**src/rtl/wb_debug_bridge.sv**
```systemverilog
// Byte-stream command bridge acting as a Wishbone classic-cycle initiator.
// Frames: PING, WRITE(adr,data), READ(adr); one status byte (+ read data) per frame.
module wb_debug_bridge #(
    parameter int BUS_TIMEOUT   = 255,
    parameter int MAX_RETRY     = 3,
    parameter int FRAME_TIMEOUT = 100000
) (
    input  logic        clk,
    input  logic        rst,
    input  logic [7:0]  rx_data,
    input  logic        rx_valid,
    output logic [7:0]  tx_data,
    output logic        tx_valid,
    input  logic        tx_ready,
    output logic        busy,
    output logic        CYC,
    output logic        STB,
    output logic        WE,
    output logic [31:0] ADR,
    output logic [31:0] DAT_O,
    input  logic [31:0] DAT_I,
    output logic [2:0]  CTI_O,
    input  logic        ACK,
    input  logic        ERR,
    input  logic        RTY
);
    localparam int BW = $clog2(BUS_TIMEOUT + 1);
    localparam int FW = $clog2(FRAME_TIMEOUT + 1);
    localparam int RW = $clog2(MAX_RETRY + 2);

    typedef enum logic [2:0] {S_IDLE, S_ADDR, S_DATA, S_BUS, S_GAP, S_RESP} state_t;

    state_t         state, state_next;
    logic [1:0]     byte_cnt;
    logic           op_write;
    logic [31:0]    adr_q, dat_q;
    logic [BW-1:0]  bus_cnt;
    logic [FW-1:0]  frame_cnt;
    logic [RW-1:0]  retry_cnt;
    logic [39:0]    resp_sr;
    logic [2:0]     resp_cnt;
    logic           tx_fire, bus_expired, frame_expired, retry_done, bus_term;

    assign tx_fire       = tx_valid & tx_ready;
    assign bus_expired   = (bus_cnt == '0);
    assign frame_expired = (frame_cnt == '0);
    assign retry_done    = (retry_cnt == RW'(MAX_RETRY));
    assign bus_term      = ACK | ERR | RTY;

    assign CYC      = (state == S_BUS);
    assign STB      = (state == S_BUS);
    assign WE       = op_write & (state == S_BUS);
    assign ADR      = adr_q;
    assign DAT_O    = dat_q;
    assign CTI_O    = 3'b000;
    assign tx_valid = (state == S_RESP);
    assign tx_data  = resp_sr[7:0];
    assign busy     = (state != S_IDLE);

    always_ff @(posedge clk) begin
        if (rst) state <= S_IDLE;
        else     state <= state_next;
    end

    always_comb begin
        state_next = state;
        unique case (state)
            S_IDLE: begin
                if (rx_valid) begin
                    if (rx_data == 8'h01 || rx_data == 8'h02) state_next = S_ADDR;
                    else                                      state_next = S_RESP;
                end
            end
            S_ADDR: begin
                if (rx_valid) begin
                    if (byte_cnt == 2'd3) state_next = op_write ? S_DATA : S_BUS;
                end else if (frame_expired) begin
                    state_next = S_IDLE;
                end
            end
            S_DATA: begin
                if (rx_valid) begin
                    if (byte_cnt == 2'd3) state_next = S_BUS;
                end else if (frame_expired) begin
                    state_next = S_IDLE;
                end
            end
            S_BUS: begin
                if (bus_term) begin
                    if (!ERR && RTY && !retry_done) state_next = S_GAP;
                    else                            state_next = S_RESP;
                end else if (bus_expired) begin
                    state_next = S_RESP;
                end
            end
            S_GAP:  state_next = S_BUS;
            S_RESP: if (tx_fire && resp_cnt == 3'd1) state_next = S_IDLE;
            default: state_next = S_IDLE;
        endcase
    end

    always_ff @(posedge clk) begin
        if (rst) begin
            byte_cnt  <= '0;
            op_write  <= 1'b0;
            adr_q     <= '0;
            dat_q     <= '0;
            bus_cnt   <= '0;
            frame_cnt <= '0;
            retry_cnt <= '0;
            resp_sr   <= '0;
            resp_cnt  <= '0;
        end else begin
            // Timer reloads outside BUS so every attempt (incl. after a retry gap) starts fresh.
            if (state != S_BUS) bus_cnt <= BW'(BUS_TIMEOUT - 1);
            unique case (state)
                S_IDLE: begin
                    if (rx_valid) begin
                        op_write  <= (rx_data == 8'h01);
                        byte_cnt  <= '0;
                        retry_cnt <= '0;
                        frame_cnt <= FW'(FRAME_TIMEOUT - 1);
                        resp_cnt  <= 3'd1;
                        resp_sr   <= {32'h0, (rx_data == 8'h00) ? 8'h5A : 8'hE0};
                    end
                end
                S_ADDR, S_DATA: begin
                    if (rx_valid) begin
                        if (state == S_ADDR) adr_q <= {rx_data, adr_q[31:8]};
                        else                 dat_q <= {rx_data, dat_q[31:8]};
                        byte_cnt  <= byte_cnt + 2'd1;
                        frame_cnt <= FW'(FRAME_TIMEOUT - 1);
                    end else if (!frame_expired) begin
                        frame_cnt <= frame_cnt - FW'(1);
                    end
                end
                S_BUS: begin
                    if (ERR) begin
                        resp_sr  <= {32'h0, 8'hE1};
                        resp_cnt <= 3'd1;
                    end else if (RTY) begin
                        if (retry_done) begin
                            resp_sr  <= {32'h0, 8'hE2};
                            resp_cnt <= 3'd1;
                        end else begin
                            retry_cnt <= retry_cnt + RW'(1);
                        end
                    end else if (ACK) begin
                        resp_sr  <= {DAT_I, 8'hA5};
                        resp_cnt <= op_write ? 3'd1 : 3'd5;
                    end else if (bus_expired) begin
                        resp_sr  <= {32'h0, 8'hE3};
                        resp_cnt <= 3'd1;
                    end else begin
                        bus_cnt <= bus_cnt - BW'(1);
                    end
                end
                S_RESP: begin
                    if (tx_fire) begin
                        resp_sr  <= {8'h00, resp_sr[39:8]};
                        resp_cnt <= resp_cnt - 3'd1;
                    end
                end
                default: ;
            endcase
        end
    end
endmodule

```
**config.mk**
```make
export PLATFORM = ihp-sg13g2
export DESIGN_NAME = wb_debug_bridge
export DESIGN_NICKNAME = d
export VERILOG_FILES = /design/src/rtl/wb_debug_bridge.sv
export SDC_FILE = /design/constraint.sdc
export NUM_CORES = 1
export LEC_CHECK = 0
export ABC_AREA = 1
export CORE_UTILIZATION = 50
export CTS_CLUSTER_DIAMETER = 80
export DETAILED_ROUTE_END_ITERATION = 7
export DONT_BUFFER_PORTS = 1
export GPL_TIMING_DRIVEN = 0
export PLACE_DENSITY = 0.72
export SLEW_MARGIN = 40
export SYNTH_ARGS = -nofsm -noshare
export SYNTH_HDL_FRONTEND = slang
export SYNTH_SLANG_ARGS = --single-unit
```
**constraint.sdc**
```tcl
create_clock -name clk -period 2 [get_ports clk]
set_input_delay 0.4 -clock clk [delete_from_list [all_inputs] [get_ports clk]]
set_output_delay 0.4 -clock clk [all_outputs]
set_load 0.01 [all_outputs]
```
* After elaboration in Yosys (flattened, before gate mapping) *
Cells that the tools add are included.

storage, ports and cells
  register bits = 141
  word-level logic and storage cells = 116

operators by class
  bitwise operators = 5
  eq/ne operators = 24
  reductions and logical operators = 23
  muxes and demuxes = 49
  add/sub/neg operators = 5

operators by type and width
  kind                                                                  count
  40-bit two-way mux                                                    7
  40-bit one-hot mux with 3 select lines                                1
  3-bit two-way mux                                                     22
  8-bit two-way mux                                                     7
  17-bit two-way mux                                                    3
  17-bit one-hot mux with 2 select lines                                1
  3-bit one-hot mux with 6 select lines                                 1
  17-bit zero test                                                      1
  17-bit by 1-bit subtractor with 17-bit output, second input constant  1
  8-bit zero test                                                       2
  5-bit AND reduction                                                   3
  3-bit AND reduction                                                   4
  3-bit by 2-bit == test with 1-bit output, second input constant       3
  3-bit != test, second input constant                                  3
  3-bit one-hot mux with 3 select lines                                 1
  8-bit by 1-bit == test with 1-bit output, second input constant       1
  8-bit by 2-bit == test with 1-bit output, second input constant       1
  2-bit != test, second input constant                                  4
  8-bit by 1-bit subtractor with 8-bit output, second input constant    1
  3-bit by 1-bit == test with 1-bit output, second input constant       2
  3-bit == test, second input constant                                  2
  2-bit by 1-bit != test with 1-bit output, second input constant       3
  3-bit one-hot mux with 2 select lines                                 1
  3-bit nonzero test                                                    2
  other kinds (21)                                                      29

* Longest topological paths before layout *
Gate-level depths: netlist of run 1.

  word-level depth = 7
  gate-level depth with buffers = 16
  gate-level depth less buffers = 14

* Worst setup path before layout of run 1 *
No wires, ideal clock.

  kind = register to register
  start point = reg frame_cnt[0]
  end point = reg frame_cnt[6]
  clock period less this slack = 1.787 ns
  required time = 1.880 ns
  data arrival time = 1.667 ns
  setup time = 0.120 ns
  path slack = 0.213 ns
  stages on the path, launching flop included = 16
  path through = dfrbpq_1 -> nor2_2 -> nand3_1 -> nor3_2 -> nand4_1 -> nor3_2 -> nand3_1 -> nor3_2 -> nand3_1 -> buf_4 -> nand2_2 -> nand2_2 -> buf_8 -> nand2_2 -> nand2_2 -> nor2_2

on the way
  cells in the longest elaborated chain, start to end = 4
  elaborated cells between the ends (all ways) = 7

RTL lines
  what                                           line  RTL
  from (decl)                                    38    logic [FW-1:0] frame_cnt;
  from (signal assigned)                         122   frame_cnt <= FW'(FRAME_TIMEOUT - 1);
  from (signal assigned)                         132   frame_cnt <= FW'(FRAME_TIMEOUT - 1);
  from (signal assigned)                         134   frame_cnt <= frame_cnt - FW'(1);
  17-bit by 1-bit subtractor with 17-bit output  134
  17-bit two-way mux                             133   end else if (!frame_expired) begin
  17-bit two-way mux                             128   if (rx_valid) begin
  17-bit one-hot mux with 2 select lines         116   unique case (state)

Several ways; a longest one is shown, not always the timed one. The select of a mux whose other input is x is not followed.
A chain may end at the register's enable or synchronous reset.

* Worst setup path in the final report of run 1 *
  start point = reg frame_cnt[0]
  end point = reg frame_cnt[5]

The elaborated chain is that of the path after synthesis.

==> results.ini, run 1 <==
[status]
status=complete, but fails checks
violations=max-fanout violations, negative setup slack

[die]
die_area_um2=36500
fp.dieW_um=191
floorplan.initialDensity=0.518
chipHeight_um=191
rows=40
core_um2=23500
io_pins=127
taps=0

[setup_path]
endpoint_kind=flip-flop
r2r-end=frame_cnt[5]
critical_path.max_stage_delay_ns=0.19
slowest_stage=dfrbpq_2
crit_path_cell_trace=nor2_2 > nand3_1 > nor3_2 > buf_1 > nand4_1 > buf_2 > nor3_2 > nand3_1 > nor3_2 > nand3_1 > buf_4 > buf_16 > nand2_2 > buf_8 > buf_16 > nand3_1 > a21oi_2
cp.arrival_ns=2.25
endpoint=frame_cnt[5]
cp_data_required_time_ns=2.23
r2r_cells=17
cp_common_cell=nand3_1
startpoint_type=flip-flop
reg2reg_from=frame_cnt[0]
crit_fanout=8
timing.critical_path.from=frame_cnt[0]
worst-r2r-setup-slack_ns=-0.01
criticalPathCategory=reg -> reg

[timing]
setup_ws_ns=-0.0147
min_period_ns=2.01
finalMaxSlewViolations=0
fin_skew_ns=0.0173
timing.fmax_mhz=496
grt_setup_unrepaired=true
max-slew-margin-rel=0.862
max_slew.worst_pin.slew_ns=0.346
final.period_utilization=1.01
setup_violations=1
hold_viol=0
drv_fanout=1

[global_route]
grt_max_degree=17
grt-ovfl-total=0
grt_use_total=0.105
grt_pass1_wl_um=43700
antenna_found_initial=0
grt_pass1_vias=6325

[synthesis]
yosys-top-cells-area=dfrbpq_1, a21oi_1, o21ai_1, inv_1, buf_1
syn_area_per_cell_um2=15.7
yosysUniqueCellTypes=28
synth_top_area_cell=dfrbpq_1
ys_seq_area_frac=0.567
yosysWarnings=1
synthCells=774
syn_area_um2=12200
yosysTopAreaCellShare=0.567
synth-seq-cells=141

[cts]
path_clk_slew_ns=0.03
cts_tree=built
clock_latency_ns=0.38
numCtsBuffers=49
cts_sinks=141
cts-root-buf=buf_8
clockBufferDepth=3
cts_hold_buf=0
htree_levels=5

[job]
drv_cap=0

[route]
wl_per_cell_um=26.4
dr.first_iter.drc_count=409
totalWireLength_um=28800
drc=0
dr_total_vias=6367
via_per_inst=5.84
antenna_left=0
drt-pass1-iter-count=4

[final_layout]
areaGrowthSynthToFinish_pct=31.4
nets=1127
drive_gt1_frac=0.112
n_antenna_cell=0
final_cell_mix=buf_1, tiehi, a21oi_1
layout_commonest_cell=buf_1

[placed_design]
port_buffers=0
pre_cts_slack_ns=-0.476
hpwl_um=20000
gp_congestion=0.519

[pwr]
pwr_density_cell_nw_per_um2=721
leakage_nw=578
p_total_mw=11.5
ir_drop_mv=30.0

[hold_path]
hp-class=in -> reg

[flip-flops by register name (all words and copies together), names as in the netlist]
signal,flops
byte_cnt,2
DAT_O,32
resp_sr,40
bus_cnt,8
state,3
op_write,1
frame_cnt,17
ADR,32
resp_cnt,3
retry_cnt,3
[final cells by class]
type	count	area, um2
fillers	1091	7500
flip-flops and latches	141	6920
multi-input cells	469	4340
clock buffers	49	1500
tie cells	144	1050
repair buffers	113	1040
inverters	98	555
plain buffers	64	546
clock inverters	13	70.8
[kinds of logic after synthesis]
logic type	synth area share
other	0.00119
DFF	0.567
xor gates and xnor gates	0.00477
buffers and inverters	0.0855
AOI/OAI and AO/OA	0.223
and+or+nand+nor	0.119
[cell usage after synthesis (all sizes together)]
library cell  number
a221oi             2
buf               64
inv               98
a22oi             26
nand3             24
a21oi            144
nor2              44
nand4              4
nand2             59
nand2b             5
a21o               1
nor2b              8
tielo              1
tiehi              1
dfrbpq           141
and2               2
nor3              25
nor4               2
o21ai            119
xor2               2
xnor2              2
[what timing repair did]
action                     CTS  global route
setup endpoints to repair   61            59
hold endpoints to repair     0             0
resized for setup           38            42
setup buffers               71            16
pin swaps                   12            23
[worst max-delay path, delay by kind of cell (launching register included)]
kind	cells	cell delay [ns]
AND/OR/NAND/NOR	10	1.03
buffers and inverters	6	0.55
AO/OA/AOI/OAI	1	0.09
flip-flops	1	0.19
[power breakdown]
group	internal, mW	switching [mW]
sequential	4.87	0.395
combinational	1.22	1.63
clock	2.39	1.05
total	8.48	3.07
[how the worst min path moves through the flow]
stage,from,end,cells after the start
2_1_floorplan,retry_cnt[2],retry_cnt[2],1
3_3_place_gp,retry_cnt[2],retry_cnt[2],1
3_5_place_dp,retry_cnt[2],retry_cnt[2],1
4_1_cts,rx_data[6],DAT_O[30],2
5_1_grt,rx_data[6],DAT_O[30],2
6_report,rx_data[6],DAT_O[30],2
[routing by layer]
metal,GRT usage,wire (um),vias up
Metal5,0,0,-
Metal4,0.00513,1710,0
Metal1,-,-,3197
Metal2,0.269,14600,2916
Metal3,0.159,12500,254
[through the flow]
step | hold slack (ns) | std cells | util | TNS [ns] | instance area, um2
final | 0.129 | 1091 | 0.681 | -0.0147 | 16000
after CTS | 0.102 | 1097 | 0.671 | -0.0201 | 15800
after floorplan | 0.258 | 916 | - | 0 | 13200
after global placement | 0.267 | 916 | 0.562 | -5.64 | 13200
after global routing | 0.0906 | 1091 | 0.681 | -1.99 | 16000
after detailed placement | 0.269 | 966 | 0.577 | -19.17 | 13600
(Power assumes the default switching activity.)
==> run 2: changes to the inputs <==
==> constraint.sdc (replaced) <==
create_clock -name clk -period 2 [get_ports clk]
set_input_delay 0.5 -clock clk [delete_from_list [all_inputs] [get_ports clk]]
set_output_delay 0.5 -clock clk [all_outputs]
set_load 0.01 [all_outputs]
==> run 2 against run 1 <==
  * The run still ends with max-fanout violations, negative setup slack unresolved
  * Non-clock buffer count did not move
  * First-iteration DRC count fell by 4.9%
  * Sequential share of layout area barely moved
  * Critical path depth did not move
  * Worst hold slack improved by 0.10 ns
==> results.ini, run 2 (synthesis gave the netlist of run 1 again) <==
[setup_path]
worst-r2r-setup-slack_ns=-0.03  ; -0.02 ns
criticalPathCategory=reg -> reg
reg2reg_from=frame_cnt[0]
slowest_stage=dfrbpq_2
critPathBufInv=6  ; unchanged
cp_common_cell=nand3_1
cp.arrival_ns=2.27  ; +0.02 ns
crit_path_cell_trace=nor2_2 > nand3_1 > nor3_2 > buf_1 > nand4_1 > buf_2 > nor3_2 > nand3_1 > nor3_2 > nand3_1 > buf_4 > buf_16 > nand2_2 > buf_8 > buf_16 > nand3_1 > a21oi_2
crit_fanout=8  ; unchanged
startpoint_type=flip-flop
cp_top_family=simple AND/OR/NAND/NOR gates
r2r-end=frame_cnt[5]
critical_path.max_stage_delay_ns=0.19  ; about the same
cp_data_required_time_ns=2.23  ; about the same
r2r_cells=17  ; unchanged
endpoint_kind=flip-flop

[final_layout]
top_register=resp_sr
n_antenna_cell=0  ; unchanged
fin_area_um2=16000  ; about the same
drive_gt1_frac=0.113  ; +0.000917
final_cell_mix=buf_1, tiehi, a21oi_1
areaGrowthSynthToFinish_pct=31.5  ; about the same
filler_cell_count=1090  ; -0.092%
nets=1127  ; unchanged
layout_commonest_cell=buf_1
largest_reg_flops=40  ; unchanged

[die]
floorplan.initialDensity=0.518  ; unchanged
fp.dieW_um=191  ; unchanged
taps=0  ; unchanged
chipHeight_um=191  ; unchanged
rows=40  ; unchanged
core_um2=23500  ; unchanged
io_pins=127  ; unchanged
die_area_um2=36500  ; unchanged

[timing]
setup_ws_ns=-0.0332  ; -0.0186 ns
setup_violations=1  ; unchanged
finalMaxSlewViolations=0  ; unchanged
holdWs_ns=0.231  ; +0.101 ns
timing.fmax_mhz=492  ; -0.91%
hold_viol=0  ; unchanged
max-slew-margin-rel=0.861  ; -0.00153
max_slew.worst_pin.slew_ns=0.349  ; +0.00383 ns
fin_skew_ns=0.0172  ; -0.000110 ns
grt_setup_unrepaired=true
final.period_utilization=1.02  ; +0.00929
setup-tns-final_ns=-0.0332  ; -0.0186 ns
drv_fanout=1  ; unchanged
min_period_ns=2.03  ; +0.0186 ns

[global_route]
antenna_found_initial=0  ; unchanged
busiest_layer=Metal2
grtUsagemetal3=0.159  ; unchanged
grt_use_total=0.105  ; unchanged
grt_max_degree=17  ; unchanged
grt_pass1_vias=6325  ; unchanged
grt_pass1_wl_um=43700  ; unchanged
gr-usage-metal2=0.269  ; unchanged
use_metal4=0.00513  ; unchanged
grt-ovfl-total=0  ; unchanged

[pwr]
ir_drop_mv=29.9  ; -0.23%
leakage_nw=578  ; about the same
pwr_density_cell_nw_per_um2=720  ; about the same
p_total_mw=11.5  ; about the same

[cts]
path_clk_slew_ns=0.03  ; about the same
cts-root-buf=buf_8
cts_tree=built
htree_levels=5  ; unchanged
clock_latency_ns=0.38  ; about the same
clockBufferDepth=3  ; unchanged
cts_hold_buf=0  ; unchanged
numCtsBuffers=49  ; unchanged
cts_sinks=141  ; unchanged

[placed_design]
gp_congestion=0.519  ; unchanged
pre_cts_slack_ns=-0.476  ; unchanged
dpl-instance-area_um2=13600  ; unchanged
hpwl_um=20000  ; unchanged
port_buffers=0  ; unchanged

[hold_path]
holdPathEnd=DAT_O[30]
min_from=rx_data[6]
holdPathStages=2  ; unchanged
hp-class=in -> reg

[status]
status=complete, but fails checks
violations=max-fanout violations, negative setup slack

[route]
metal2_length_um=14500  ; -0.50%
wl_per_cell_um=26.4  ; about the same
via_per_inst=5.84  ; about the same
wl_metal3_um=12500  ; about the same
totalWireLength_um=28800  ; about the same
wl_metal4_um=1770  ; +3.5%
antenna_left=0  ; unchanged
drc=0  ; unchanged
dr_total_vias=6372  ; +0.079%
dr.first_iter.drc_count=389  ; -4.9%
drt-pass1-iter-count=5  ; +1

[job]
drv_cap=0  ; unchanged

[run 2: cell types whose count changed in the layout (fill, tap and decap cells not counted)]
cell,delta
buf_2,+1
buf_1,-1
[run 2: what timing repair did]
action	in CTS	in global routing
pin swaps	12	23
cloned	0	0
gates resized for setup	39	42
setup buffers	71	16
endpoints found under the setup margin	63	59
[run 2: power by group]
| part | internal [mW] | total, mW | switching (mW) |
|---|---|---|---|
| Clock | 2.39 | 3.43 | 1.05 |
| Sequential | 4.87 | 5.27 | 0.395 |
| Combinational | 1.22 | 2.84 | 1.62 |
[run 2: routing by layer]
| layer | share of wire | vias up |
|---|---|---|
| Metal3 | 0.43 | 255 |
| Metal4 | 0.061 | 0 |
| Metal2 | 0.51 | 2915 |
| Metal5 | 0 | - |
| Metal1 | - | 3202 |
[run 2: cell type report]
type	count	area (um2)	area share
Timing Repair Buffer	113	1040	0.0649
Inverter	98	555	0.0347
Multi-Input combinational cell	469	4340	0.271
Buffer	64	546	0.0341
Clock inverter	13	70.8	0.00442
Sequential cell	141	6920	0.432
Tie cell	144	1050	0.0652
Clock buffer	49	1500	0.0939
[run 2: worst max path at each step]
stage	startpoint	endpoint	slack, ns	cells after the start
floorplan	frame_cnt[0]	frame_cnt[6]	0.21	15
global placement	state[1]	resp_sr[26]	-0.19	15
detailed placement	state[1]	resp_sr[28]	-0.48	18
CTS	state[0]	bus_cnt[0]	-0.02	24
global route	frame_cnt[0]	frame_cnt[5]	-0.18	17
finish	frame_cnt[0]	frame_cnt[5]	-0.03	17
[run 2: metrics by stage]
step / std cells / utilization
detailed placement: 966 / 0.577
global placement: 916 / 0.562
CTS: 1097 / 0.671
floorplan: 916 / -
global route: 1091 / 0.681
finish: 1091 / 0.681
